[src/rtl/dwell_timer_pkg.sv]
// Shared types and constants for the dwell/timeout counter bank.
package dwell_timer_pkg;

    typedef enum logic [1:0] {
        ST_IDLE = 2'b00,
        ST_RUN  = 2'b01,
        ST_DONE = 2'b11
    } state_t;

    localparam logic MODE_ONESHOT  = 1'b0;
    localparam logic MODE_PERIODIC = 1'b1;

    // Channel-select width; a single channel still needs a 1-bit field.
    function automatic int unsigned ch_width(input int unsigned n);
        return (n > 1) ? $clog2(n) : 1;
    endfunction

endpackage

[src/rtl/dwell_timer_bank_if.sv]
// Control/status bundle between the paint engine and the dwell timer bank.
interface dwell_timer_bank_if
    import dwell_timer_pkg::*;
#(
    parameter int unsigned NCH   = 4,
    parameter int unsigned CNT_W = 24
) ();

    localparam int unsigned CH_W = ch_width(NCH);

    logic [NCH-1:0]   start;
    logic [NCH-1:0]   abort;
    logic [NCH-1:0]   mode;
    logic             tc_we;
    logic [CH_W-1:0]  tc_ch;
    logic [CNT_W-1:0] tc_data;
    logic [NCH-1:0]   busy;
    logic [NCH-1:0]   done;
    logic [NCH-1:0]   tick;
    logic [NCH-1:0]   clr_out;

    modport master (
        output start, abort, mode, tc_we, tc_ch, tc_data,
        input  busy, done, tick, clr_out
    );

    modport slave (
        input  start, abort, mode, tc_we, tc_ch, tc_data,
        output busy, done, tick, clr_out
    );

endinterface

[src/rtl/dwell_timer_ch.sv]
// One dwell timer channel: IDLE/RUN/DONE control, counter, programmable
// terminal count and the shadow copy used by the count in progress.
module dwell_timer_ch
    import dwell_timer_pkg::*;
#(
    parameter int unsigned CNT_W      = 24,
    parameter int unsigned DEFAULT_TC = 5000000
) (
    input  logic             clk,
    input  logic             rst,
    input  logic             start,
    input  logic             abort,
    input  logic             mode,
    input  logic             tc_we,
    input  logic [CNT_W-1:0] tc_data,
    output logic             busy,
    output logic             done,
    output logic             tick,
    output logic             clr_out
);

    localparam logic [CNT_W-1:0] TC_RST = CNT_W'(DEFAULT_TC);

    state_t           state, state_n;
    logic [CNT_W-1:0] cnt, cnt_n;
    logic [CNT_W-1:0] tc_reg, tc_reg_n;
    logic [CNT_W-1:0] active_tc, active_tc_n;
    logic [CNT_W-1:0] tc_sel;
    logic             mode_q, mode_n;
    logic             tick_q, tick_n;

    always_ff @(posedge clk) begin
        if (rst) begin
            state     <= ST_IDLE;
            cnt       <= '0;
            tc_reg    <= TC_RST;
            active_tc <= TC_RST;
            mode_q    <= MODE_ONESHOT;
            tick_q    <= 1'b0;
        end else begin
            state     <= state_n;
            cnt       <= cnt_n;
            tc_reg    <= tc_reg_n;
            active_tc <= active_tc_n;
            mode_q    <= mode_n;
            tick_q    <= tick_n;
        end
    end

    // A write coinciding with start is seen by that start (write-through).
    assign tc_sel = tc_we ? tc_data : tc_reg;

    always_comb begin
        state_n     = state;
        cnt_n       = cnt;
        tc_reg_n    = tc_we ? tc_data : tc_reg;
        active_tc_n = active_tc;
        mode_n      = mode_q;
        tick_n      = 1'b0;
        if (abort) begin
            state_n = ST_IDLE;
            cnt_n   = '0;
        end else if (start) begin
            state_n     = ST_RUN;
            cnt_n       = '0;
            active_tc_n = (tc_sel == '0) ? CNT_W'(1) : tc_sel;
            mode_n      = mode;
        end else if (state == ST_RUN) begin
            if (cnt == active_tc - CNT_W'(1)) begin
                tick_n = 1'b1;
                if (mode_q == MODE_PERIODIC) begin
                    cnt_n = '0;
                end else begin
                    state_n = ST_DONE;
                end
            end else begin
                cnt_n = cnt + CNT_W'(1);
            end
        end
    end

    always_comb begin
        busy    = (state == ST_RUN);
        done    = (state == ST_DONE);
        clr_out = (state == ST_IDLE);
        tick    = tick_q;
    end

endmodule

[src/rtl/dwell_timer_bank.sv]
// Bank of independent dwell/timeout channels; decodes the terminal-count
// write address and slices the per-channel bus bits.
module dwell_timer_bank
    import dwell_timer_pkg::*;
#(
    parameter int unsigned NCH        = 4,
    parameter int unsigned CNT_W      = 24,
    parameter int unsigned DEFAULT_TC = 5000000
) (
    input logic               clk,
    input logic               rst,
    dwell_timer_bank_if.slave bus
);

    localparam int unsigned CH_W = ch_width(NCH);

    logic [NCH-1:0] busy_v;
    logic [NCH-1:0] done_v;
    logic [NCH-1:0] tick_v;
    logic [NCH-1:0] clr_v;

    for (genvar i = 0; i < NCH; i++) begin : g_ch
        logic we;

        // Addresses at or beyond NCH match no channel and are dropped.
        assign we = bus.tc_we && (bus.tc_ch == CH_W'(i));

        dwell_timer_ch #(
            .CNT_W      (CNT_W),
            .DEFAULT_TC (DEFAULT_TC)
        ) u_ch (
            .clk     (clk),
            .rst     (rst),
            .start   (bus.start[i]),
            .abort   (bus.abort[i]),
            .mode    (bus.mode[i]),
            .tc_we   (we),
            .tc_data (bus.tc_data),
            .busy    (busy_v[i]),
            .done    (done_v[i]),
            .tick    (tick_v[i]),
            .clr_out (clr_v[i])
        );
    end

    assign bus.busy    = busy_v;
    assign bus.done    = done_v;
    assign bus.tick    = tick_v;
    assign bus.clr_out = clr_v;

endmodule

[src/flat_wrapper.sv]
// flat-port wrapper written by rule: the top's interface ports become plain ports
module dwell_timer_bank_flat import dwell_timer_pkg::*;
#(
    parameter int unsigned NCH        = 4,
    parameter int unsigned CNT_W      = 24,
    parameter int unsigned DEFAULT_TC = 5000000
)
  (clk, rst, bus_start, bus_abort, bus_mode, bus_tc_we, bus_tc_ch, bus_tc_data, bus_busy, bus_done, bus_tick, bus_clr_out);
  dwell_timer_bank_if #(.NCH(NCH), .CNT_W(CNT_W)) bus_i ();
  input logic clk;
  input logic rst;
  input wire logic [$bits(bus_i.start)-1:0] bus_start;
  input wire logic [$bits(bus_i.abort)-1:0] bus_abort;
  input wire logic [$bits(bus_i.mode)-1:0] bus_mode;
  input wire logic [$bits(bus_i.tc_we)-1:0] bus_tc_we;
  input wire logic [$bits(bus_i.tc_ch)-1:0] bus_tc_ch;
  input wire logic [$bits(bus_i.tc_data)-1:0] bus_tc_data;
  output wire logic [$bits(bus_i.busy)-1:0] bus_busy;
  output wire logic [$bits(bus_i.done)-1:0] bus_done;
  output wire logic [$bits(bus_i.tick)-1:0] bus_tick;
  output wire logic [$bits(bus_i.clr_out)-1:0] bus_clr_out;
  assign bus_i.start = bus_start;
  assign bus_i.abort = bus_abort;
  assign bus_i.mode = bus_mode;
  assign bus_i.tc_we = bus_tc_we;
  assign bus_i.tc_ch = bus_tc_ch;
  assign bus_i.tc_data = bus_tc_data;
  assign bus_busy = bus_i.busy;
  assign bus_done = bus_i.done;
  assign bus_tick = bus_i.tick;
  assign bus_clr_out = bus_i.clr_out;
  dwell_timer_bank #(.NCH(NCH), .CNT_W(CNT_W), .DEFAULT_TC(DEFAULT_TC)) u_core (.clk(clk), .rst(rst), .bus(bus_i));
endmodule
[config.mk]
export PLATFORM = ihp-sg13g2
export DESIGN_NAME = dwell_timer_bank_flat
export DESIGN_NICKNAME = d
export VERILOG_FILES = /design/src/rtl/dwell_timer_pkg.sv /design/src/rtl/dwell_timer_bank_if.sv /design/src/rtl/dwell_timer_ch.sv /design/src/rtl/dwell_timer_bank.sv /design/src/flat_wrapper.sv
export SDC_FILE = /design/constraint.sdc
export NUM_CORES = 1
export LEC_CHECK = 0
export ABC_AREA = 1
export BUFFER_PORTS_ARGS = -buffer_cell sg13g2_buf_2
export CORE_UTILIZATION = 44
export DETAILED_ROUTE_END_ITERATION = 6
export MAX_ROUTING_LAYER = Metal4
export PLACE_DENSITY = 0.63
export SETUP_SLACK_MARGIN = 0.05
export SLEW_MARGIN = 5
export SYNTH_ARGS = -nofsm -noshare
export SYNTH_HDL_FRONTEND = slang
export SYNTH_SLANG_ARGS = --single-unit
export TNS_END_PERCENT = 20
[constraint.sdc]
create_clock -name clk -period 7.3 [get_ports clk]
set_input_delay 1.46 -clock clk [delete_from_list [all_inputs] [get_ports clk]]
set_output_delay 1.46 -clock clk [all_outputs]
set_load 0.01 [all_outputs]
== Word-level counts from Yosys, hierarchy flattened ==
Cells that the tools add are included.
Word-level totals
  bits in registers: 304
  logic and storage cells: 156
  output and inout port bits: 16
Cells by class
  bitwise operators: 12
  equality and inequality tests: 23
  add/sub/neg operators: 8
  reduce and logical (&&, ||, !) cells: 49
  multiplexer cells: 36
Operators with widths (count)
  2-to-1 mux 24 bit: 16
  adder 24 x 1 -> 24 bit (second input constant): 4
  == test 24 bit: 4
  logical NOT 24 bit: 4
  subtractor 24 x 1 -> 24 bit (second input constant): 4
  AND reduction 3 bit: 8
  2-to-1 mux 1 bit: 20
  != test 2 bit (second input constant): 8
  AND reduction 2 bit: 8
  nonzero test 2 bit: 8
  OR reduction 4 bit: 4
  == test 2 bit (second input constant): 6
  inverter 1 bit: 12
  OR reduction 3 bit: 4
  == test 2 x 1 -> 1 bit (second input constant): 5
  logical NOT 2 bit: 5
  OR reduction 2 bit: 4
  logical AND 1 bit: 4

== Logic depth before layout (Yosys ltp) ==
Gate-level depths: netlist of run 1.
  word-level depth: 5
  mapped depth: 30

== By module ==
Synthesis of run 1 repeated with hierarchy kept, for this count alone.
Unflattened totals
  cells, all modules: 2342
  area, all modules: 34205.1 µm²
Modules (own cells, without submodules)
  dwell_timer_ch at u_core.g_ch[0].u_ch ...: area each 8627.5 µm², seq. area each 3723.1 µm², instances 3, cells each 581
  dwell_timer_ch at u_core.g_ch[3].u_ch: area each 8242.8 µm², seq. area each 3723.1 µm², instances 1, cells each 591
  dwell_timer_bank: area each 79.8 µm², seq. area each 0.0 µm², instances 1, cells each 8

== Worst setup path before layout of run 1 ==
No wires, ideal clock.
  path kind: input port to flip-flop
  from: in bus_tc_ch[0]
  to: reg u_core.g_ch[3].u_ch.active_tc[0]
  required time: 7178 ps
  setup time: 122 ps
  path slack: 4563 ps
  arrival time: 2615 ps
  stages: 11
  path through: buf_1 -> nand3_1 -> buf_1 -> buf_1 -> buf_1 -> o21ai_1 -> nand4_1 -> or4_1 -> a21oi_1 -> a21oi_1 -> nor2_1
On the way
  word-level cells in the longest chain between the ends: 5
Ends and longest elaborated chain
  start, declared: line flat_wrapper.sv:16  | input wire logic [$bits(bus_i.tc_ch)-1:0] bus_tc_ch;
  == test 2 bit (*): line dwell_timer_bank.sv:26  | assign we = bus.tc_we && (bus.tc_ch == CH_W'(i));
  logical AND 1 bit (*): line dwell_timer_bank.sv:26
  2-to-1 mux 24 bit (*)
  logical NOT 24 bit: line dwell_timer_ch.sv:66  | active_tc_n = (tc_sel == '0) ? CNT_W'(1) : tc_sel;
  2-to-1 mux 24 bit (*): line dwell_timer_ch.sv:66
  end signal, assigned: line dwell_timer_ch.sv:44  | active_tc <= active_tc_n;
  end, declared: line dwell_timer_ch.sv:27  | logic [CNT_W-1:0] active_tc, active_tc_n;
Every way passes the cells marked *; elsewhere a longest branch is shown, timed or not.
A chain may end at the register's enable or synchronous reset.

== Worst setup path after layout of run 1 ==
  from: reg u_core.g_ch[0].u_ch.active_tc[0]
  to: reg u_core.g_ch[0].u_ch.cnt[21]
On the way
  word-level cells in the longest chain between the ends: 4
Ends and longest elaborated chain
  start, declared: line dwell_timer_ch.sv:27
  start signal, assigned: line dwell_timer_ch.sv:44
  subtractor 24 x 1 -> 24 bit (*): line dwell_timer_ch.sv:69  | if (cnt == active_tc - CNT_W'(1)) begin
  == test 24 bit (*): line dwell_timer_ch.sv:69
  != test 2 bit (no source line)
  AND reduction 2 bit (no source line)
  end signal, assigned: line dwell_timer_ch.sv:42  | cnt <= cnt_n;
  end, declared: line dwell_timer_ch.sv:25  | logic [CNT_W-1:0] cnt, cnt_n;
Marked as above.

==> metrics.txt, run 1 <==
Arrival @ worst endpoint=3.85 ns; top fanout value on the critical path=8; wire per inst=21.3 um; Tapcells=0; first-pass GRT wire length=between 90 and 100 mm; count of non-filler cells in the finished layout=between 2k and 3k; RSZ-0062 raised after global routing=false; DR WL Metal4=757 um; PD cells=107 nW/um2; I/O pin count=57; GP Congestion=0.599; count of final max-slew check failures=0; Fmax=~270 MHz; Cells after DPL=roughly 2.7k; row count=between 70 and 80; CTS Buffer Depth=3; Fin Setup TNS=0 ns; Core Footprint=between 70000 and 80000 um2; synthesized cell area=33200 um2; clk root buf=buf_8; Total GRT Usage=11.0%; Post-CTS Hold Buffers=0; Mean Syn Cell Area=approximately 14 um2; final hold slack=between 0.2 and 0.3 ns; ant diodes=0; Clock transition at path regs=approximately 0.030 ns; die width=a little over 300 um; Crit. End Element=flop; die area=about 96000 um2; crit path cell chain=nor2_2 -> nand4_1 -> nor3_2 -> nand4_1 -> nor3_2 -> nand4_1 -> nor3_2 -> nand4_1 -> nor3_2 -> nor2_1 -> nand2_1 -> nand3_1 -> nor2_1 -> nand3_1 -> nand2_2 -> buf_1 -> buf_1 -> buf_1 -> buf_1 -> a21oi_1 -> nor2_1; via/cell ratio=approximately 5.4; Area Overhead vs Synth=11.3%; clk sink count=304; Peak VDD IR=approximately 3600 uV; YS warnings=1; max incr delay on CP=around 0.27 ns; Yosys top cell by area=dfrbpq_1; number of buffers inserted during clock tree synthesis=47; post-synthesis register bit count=304; WP data required=7.48 ns; vias in the first global route=between 15k and 20k; status=finished, final reports clean; Worst Tran Pin Value=between 0.4 and 0.5 ns; final hold viol count=0; clock latency on the worst-skew pair=approximately 0.31 ns; Detail Route Antenna Nets=0; die height=between 300 and 400 um; Synth cell types=32; DRC viols=0; clk_skew=between 0.008 and 0.009 ns; fraction of the cycle the final worst path needs=between 50% and 60%; Period minus WS final=roughly 3.7 ns; Port Buffers=56; relative slew slack=around four fifths; Pre-antenna DRT Iters=5; endpoints failing setup=0; Slowest cell on crit path=nand4_1; Starting Density=around 44%; Metal3 Wirelength=25.6 mm; max-cap violations=0; detailed-route via count=approximately 15k; top sig layer=Metal4; wl on Metal2=32.3 mm; setup bufs post-CTS=0; total gr overflow=0; share of cells above drive strength 1=under 10%; H-tree levels=3; largest net degree at the start of global routing=9; area share of the leading cell type in the synthesized netlist=between 40% and 50%; initial antenna violation count=0; dpl hpwl=~46 mm; P_leak=2.51 uW; Seq/Total Area, Yosys=between 40% and 50%; DR iter-0 viols=between 600 and 700; routed wire length=58.8 mm; crit path kind=flop to flop; TritonCTS clock tree=built; pins over their fanout limit=0; Critical Path Source Type=flop; largest cells by area after synthesis=dfrbpq_1 (45%), nand2_1 (11%), nor2_1 (6.9%); Syn Inst Count=2391; Hold Path Class=flop to flop; Final #Nets=approximately 2.8k; # resized after CTS=0
## cells by family (layout without fill, tap and decap cells)
logic type | after synthesis | count (layout) | synth area share, %
other | 1 | 304 | 0.0218
AO/OA/AOI/OAI | 390 | 390 | 11.0
buffers and inverters | 390 | 449 | 9.29
AND/OR/NAND/NOR | 1172 | 1172 | 29.0
flip-flops | 304 | 304 | 44.8
XOR/XNOR | 134 | 134 | 5.85
## cell type report
class | instances | area, um2
clock buffer | 49 | 2030
fill | 4435 | 37700
timing repair buffer | 186 | 1450
multi-input combinational | 1696 | 15200
sequential | 304 | 14900
inverter | 214 | 1170
tie | 304 | 2210
## power by group
group | internal, uW | total, uW | switching, uW
clock network | 884 | 1380 | 494
logic | 82.8 | 253 | 170
registers | 2290 | 2320 | 27.8
## worst max-delay path: cells and delay by family, from the launching register on
kind                   cells  cell delay [ns]
and+or+nand+nor           16             2.57
buffers and inverters      4             0.69
DFF                        1             0.21
AOI/OAI and AO/OA          1             0.07
## metal layers
layer | vias to the layer above | global-route usage, %
Metal1 | 8216 | -
Metal4 | 0 | 0.0395
Metal3 | 132 | 12.8
Metal2 | 6439 | 19.7
Metal5 | - | -
## path summary, 6_finish.rpt
kind,start,end,slack [ns],depth (start not counted)
hold / removal,u_core.g_ch[3].u_ch.mode_q,u_core.g_ch[3].u_ch.mode_q,0.29,2
setup reg to reg,u_core.g_ch[0].u_ch.active_tc[0],u_core.g_ch[0].u_ch.cnt[21],3.64,21
setup / recovery,u_core.g_ch[0].u_ch.active_tc[0],u_core.g_ch[0].u_ch.cnt[21],3.64,21
hold reg to reg,u_core.g_ch[3].u_ch.mode_q,u_core.g_ch[3].u_ch.mode_q,0.29,2
## cell usage in the layout (no fill, tap or decap)
cell type	instances
tiehi	304
nor3_2	20
nor2_2	47
inv_2	5
buf_2	56
xnor2_1	130
nand2_1	503
buf_8	9
nand4_1	37
buf_1	130
dfrbpq_1	304
xor2_1	4
or2_1	2
o21ai_1	153
nand2_2	54
nor2_1	314
and4_1	4
nor4_1	4
nand3_1	104
a21oi_2	21
a22oi_1	2
inv_1	209
nor2b_1	16
a21oi_1	214
and2_1	2
and3_1	2
or4_1	1
nor3_1	10
nand3b_1	16
nand2b_1	36
buf_16	40
## Yosys cell counts (all sizes together)
master,count
buf,176
xnor2,130
and4,4
o21ai,153
nor2,361
or2,2
a21oi,235
nor3,30
and2,2
nor4,4
tiehi,1
xor2,4
a22oi,2
nand3,104
dfrbpq,304
nand4,37
and3,2
nand2b,36
nand2,557
nor2b,16
nand3b,16
inv,214
or4,1
## through the flow
step	util [%]	setup slack (ns)	total power [uW]	instance area, um2
global placement	46.8	3.80	2580	35000
global route	49.5	3.16	4080	37000
finish	49.5	3.64	3950	37000
CTS	49.5	3.62	3970	37000
detailed placement	46.8	3.64	2590	35000
floorplan	-	4.56	2530	35400
Power figures use the tool's default switching activity.
==> run 2: changes to the inputs <==
--- a/config.mk
+++ b/config.mk
@@ -10,7 +10,7 @@
 export CORE_UTILIZATION = 44
 export DETAILED_ROUTE_END_ITERATION = 6
 export MAX_ROUTING_LAYER = Metal4
-export PLACE_DENSITY = 0.63
+export PLACE_DENSITY = 0.66
 export SETUP_SLACK_MARGIN = 0.05
 export SLEW_MARGIN = 5
 export SYNTH_ARGS = -nofsm -noshare
==> constraint.sdc (replaced) <==
create_clock -name clk -period 3.1 [get_ports clk]
set_input_delay 0.62 -clock clk [delete_from_list [all_inputs] [get_ports clk]]
set_output_delay 0.62 -clock clk [all_outputs]
set_load 0.01 [all_outputs]
==> run 2 against run 1 <==
Effect of this change:
- sequential share of layout area decreased by 0.87 points
- design area rose by 2.2%
- total power up 140%
- hold slack gained 0.015 ns
- critical path type unchanged
- critical endpoint is now u_core.g_ch[2].u_ch.cnt[9]
==> metrics.txt, run 2 (synthesis gave the netlist of run 1 again) <==
WP data required=3.30 ns; Hold Path Class=flop to flop; die area=roughly 96000 um2; DRC viols=0; CP bufs+invs=3; Worst Tran Pin Value=~0.33 ns; initial antenna violation count=0; count of final max-slew check failures=0; final hold slack=0.306 ns; Final #Nets=2877; detailed-route via count=roughly 15k; Starting Density=44.5%; max-cap violations=0; pins over their fanout limit=0; max incr delay on CP=0.22 ns; die width=approximately 310 um; status=finished, final reports clean; post-route cell area=~38000 um2; Post-CTS Hold Buffers=0; Arrival @ worst endpoint=3.08 ns; Period minus WS final=2.88 ns; crit path cell chain=nor2_2 -> nand4_1 -> nor3_2 -> nand4_1 -> nor3_2 -> nand4_1 -> buf_2 -> nor3_2 -> nand3_1 -> nor2_1 -> nand2b_1 -> nand2_1 -> nand2_1 -> nand2_1 -> nand3_1 -> nor2_2 -> nand3_1 -> nand2_2 -> buf_8 -> buf_2 -> nand2_2 -> nand2_2 -> nor2_2; via/cell ratio=5.35; H-tree levels=3; Total GRT Usage=between 10% and 20%; wire per inst=between 20 and 25 um; Peak VDD IR=around 10000 uV; top fanout value on the critical path=8; relative slew slack=86.6%; Clock transition at path regs=0.03 ns; TritonCTS clock tree=built; fraction of the cycle the final worst path needs=~93%; clk_skew=just under 0.008 ns; Fin Setup TNS=0 ns; total gr overflow=0; Metal3 Wirelength=between 20 and 25 mm; largest net degree at the start of global routing=9; Area Overhead vs Synth=13.8%; I/O pin count=57; routed wire length=58.9 mm; Slowest cell on crit path=dfrbpq_1; Fmax=347 MHz; GP Congestion=roughly 0.60; crit path kind=flop to flop; PD cells=around 250 nW/um2; first-pass GRT wire length=92.9 mm; Pre-antenna DRT Iters=5; most frequent cells in the layout=nand2_1 (495), nor2_1 (310), tiehi (304); number of buffers inserted during clock tree synthesis=47; CTS Buffer Depth=3; clk root buf=buf_8; fill count=4419; wl on Metal2=~33 mm; Core Footprint=around 75000 um2; RSZ-0062 raised after global routing=true; Detail Route Antenna Nets=0; Tapcells=0; Placement Cell Area=35300 um2; dpl hpwl=approximately 45 mm; final hold viol count=0; clock latency on the worst-skew pair=0.32 ns; top sig layer=Metal4; ant diodes=0; DR WL Metal4=around 1.1 mm; Critical Path Source Type=flop; vias in the first global route=between 15k and 20k; Crit. End Element=flop; clk sink count=around 300; endpoints failing setup=0; P_leak=2.47 uW; Power Total=between 9000 and 10000 uW; Port Buffers=56; DR iter-0 viols=between 600 and 700; most common cell after layout, fill and taps aside=nand2_1; share of cells above drive strength 1=10.5%; delay-heaviest family, CP=simple AND/OR/NAND/NOR gates; row count=72; die height=310 um
==> run 2: cell type report <==
cell class              count  area [um2]  share of cell area, %
inverters                 214        1170                   3.10
multi-input cells        1696       15300                   40.5
clock buffers              49        2030                   5.36
repair buffers            269        2210                   5.85
flip-flops and latches    304       14900                   39.4
tie cells                 304        2210                   5.83
==> run 2: worst register-to-register path: cells and delay by family (launching register included) <==
kind          cells  stage delay [ns]
flops             1             0.22
simple gates     20             2.23
buf+inv           3             0.35
==> run 2: power breakdown <==
group	total, uW	switching (uW)	internal, uW
Clock	3240	1160	2080
Sequential	5470	66.4	5400
Combinational	615	405	210
Total	9320	1630	7690
==> run 2: stage by stage <==
stage / setup WS [ns] / utilization [%] / std cells
floorplan: 0.679 / - / 2694
global placement: 0.217 / 47.2 / 2732
detailed placement: 0.0567 / 47.2 / 2732
CTS: 0.0930 / 49.9 / 2783
global route: -0.0383 / 50.6 / 2836
finish: 0.219 / 50.6 / 2836
==> run 2: per-layer routing <==
layer	global-route usage, %	vias to the layer above
Metal2	19.5	6568
Metal1	-	8392
Metal5	-	-
Metal3	12.2	219
Metal4	0.123	0
==> run 2: final timing paths <==
check	slack, ns	cells past startpoint	startpoint	to
setup reg to reg	0.22	23	u_core.g_ch[2].u_ch.active_tc[1]	u_core.g_ch[2].u_ch.cnt[9]
hold / removal	0.31	2	u_core.g_ch[0].u_ch.mode_q	u_core.g_ch[0].u_ch.mode_q
hold reg to reg	0.31	2	u_core.g_ch[0].u_ch.mode_q	u_core.g_ch[0].u_ch.mode_q
setup / recovery	0.22	23	u_core.g_ch[2].u_ch.active_tc[1]	u_core.g_ch[2].u_ch.cnt[9]
==> run 2: timing repair <==
item | 4_1_cts | 5_1_grt
setup endpoints to repair | 1 | 93
hold endpoints to repair | 0 | 0
pin swaps | 2 | 41
resized for setup | 0 | 23
setup buffers | 2 | 53
==> run 3: changes to the inputs <==
--- a/config.mk
+++ b/config.mk
@@ -11,6 +11,7 @@
 export DETAILED_ROUTE_END_ITERATION = 6
 export MAX_ROUTING_LAYER = Metal4
 export PLACE_DENSITY = 0.66
+export RECOVER_POWER = 100
 export SETUP_SLACK_MARGIN = 0.05
 export SLEW_MARGIN = 5
 export SYNTH_ARGS = -nofsm -noshare
==> run 3 against run 2 <==
Effect of this change:
- via count is the same
- hold slack hardly changed
- sequential share of layout area hardly changed
- fmax grew 0.15%
- count of clock-buffer cells in the layout unchanged
- non-clock buffer count unchanged
- critical path type unchanged
- largest power group unchanged
==> metrics.txt, run 3 (synthesis gave the netlist of run 1 again) <==
pins over their fanout limit=0; Hold Path Class=flop to flop; Clock transition at path regs=0.03 ns; post-layout utilization of the core=50.6%; post-route setup slack=approximately 0.22 ns; final hold viol count=0; worst slack, placed=~0.057 ns; relative slew slack=86.9%; most frequent cells in the layout=nand2_1 (495), nor2_1 (311), tiehi (304); row count=roughly 70; count of non-filler cells in the finished layout=2836; first-pass GRT wire length=92.9 mm; DRC viols=0; Core Footprint=~75000 um2; max-cap violations=0; Peak VDD IR=roughly 10000 uV; Fmax=348 MHz; RSZ-0062 raised after global routing=true; I/O pin count=57; clk sink count=304; Post-CTS Hold Buffers=0; crit path kind=flop to flop; ant diodes=0; Crit path depth=23; Fin Setup TNS=0 ns; die area=between 90000 and 100000 um2; Critical Path Source Type=flop; largest net degree at the start of global routing=9; crit path cell chain=nor2_2 -> nand4_1 -> nor3_2 -> nand4_1 -> nor3_2 -> nand4_1 -> buf_2 -> nor3_2 -> nand3_1 -> nor2_1 -> nand2b_1 -> nand2_1 -> nand2_1 -> nand2_1 -> nand3_1 -> nor2_2 -> nand3_1 -> nand2_2 -> buf_8 -> buf_2 -> nand2_2 -> nand2_2 -> nor2_2; Arrival @ worst endpoint=approximately 3.1 ns; P_leak=2.46 uW; GP Congestion=0.598; Slowest cell on crit path=dfrbpq_1; Port Buffers=56; dpl hpwl=45.3 mm; Crit. End Element=flop; total gr overflow=0; Tapcells=0; initial antenna violation count=0; routed wire length=about 59 mm; fraction of the cycle the final worst path needs=around 93%; wire per inst=20.8 um; share of cells above drive strength 1=9.63%; Worst Tran Pin Value=about 0.33 ns; clk_skew=about 0.0085 ns; die width=around 310 um; Total GRT Usage=between 10 and 15%; PD cells=around 250 nW/um2; fill count=between 4k and 5k; most common cell after layout, fill and taps aside=nand2_1; detailed-route via count=between 15k and 20k; FF+latch area=~15000 um2; Final #Nets=approximately 2.9k; Area Overhead vs Synth=13.7%; TritonCTS clock tree=built; WP data required=3.30 ns; clock latency on the worst-skew pair=~0.32 ns; R2R depth=23; status=finished, final reports clean; CTS Buffer Depth=3; via/cell ratio=between 5 and 6; delay-heaviest family, CP=simple AND/OR/NAND/NOR gates; Period minus WS final=2.88 ns; number of buffers inserted during clock tree synthesis=47; Power Total=between 9000 and 10000 uW; endpoints failing setup=0; clk root buf=buf_8; CP bufs+invs=3; vias in the first global route=roughly 15k; count of final max-slew check failures=0; Starting Density=roughly 44%; top fanout value on the critical path=8; Min-Delay Path Depth=2; multi-input logic area=between 15000 and 20000 um2; Cells after DPL=~2.7k; max incr delay on CP=0.22 ns; Detail Route Antenna Nets=0; H-tree levels=3; die height=approximately 310 um; Pre-antenna DRT Iters=5; DR iter-0 viols=725
-- run 3: cell types whose count changed in the layout (fill, tap and decap cells not counted) --
cell	change
buf_2	-23
buf_1	+23
nor2_2	-1
nor2_1	+1
-- run 3: power by group --
part	switching, uW	internal (uW)	total [uW]
clock	1150	2080	3230
combinational	405	208	613
sequential	66.5	5400	5470
total	1620	7690	9310
-- run 3: timing repair --
item / 4_1_cts / 5_1_grt
setup buffers: 2 / 53
cloned: 0 / 0
pin swaps: 2 / 41
setup endpoints to repair: 1 / 93
gates resized for setup: 0 / 23
-- run 3: worst paths after layout --
kind | start | to | slack (ns)
hold / removal | u_core.g_ch[0].u_ch.mode_q | u_core.g_ch[0].u_ch.mode_q | 0.31
setup reg to reg | u_core.g_ch[2].u_ch.active_tc[1] | u_core.g_ch[2].u_ch.cnt[9] | 0.22
hold reg to reg | u_core.g_ch[0].u_ch.mode_q | u_core.g_ch[0].u_ch.mode_q | 0.31
setup / recovery | u_core.g_ch[2].u_ch.active_tc[1] | u_core.g_ch[2].u_ch.cnt[9] | 0.22
-- run 3: area by class of cell --
type	count	area share (%)
multi-input cells	1696	40.5
clock buffers	49	5.37
flip-flops and latches	304	39.4
inverters	214	3.11
repair buffers	269	5.75
tie cells	304	5.84
-- run 3: per-layer routing --
metal / track usage [%] / wire [um] / up-vias
Metal1: - / - / 8389
Metal2: 19.5 / 32800 / 6561
Metal3: 12.2 / 24800 / 229
Metal4: 0.123 / 1250 / 0
Metal5: - / 0 / -
-- run 3: per-stage QoR --
stage          hold slack, ns  area (um2)
2_1_floorplan           0.270       35400
5_1_grt                 0.324       37800
6_report                0.306       37800
3_5_place_dp            0.303       35300
3_3_place_gp            0.298       35300
4_1_cts                 0.311       37300
-- run 3: worst reg2reg max path, delay by kind of cell, from the launching register on --
family / cells / stage delay, ns
buffers and inverters: 3 / 0.35
flip-flops: 1 / 0.22
AND/OR/NAND/NOR: 20 / 2.22
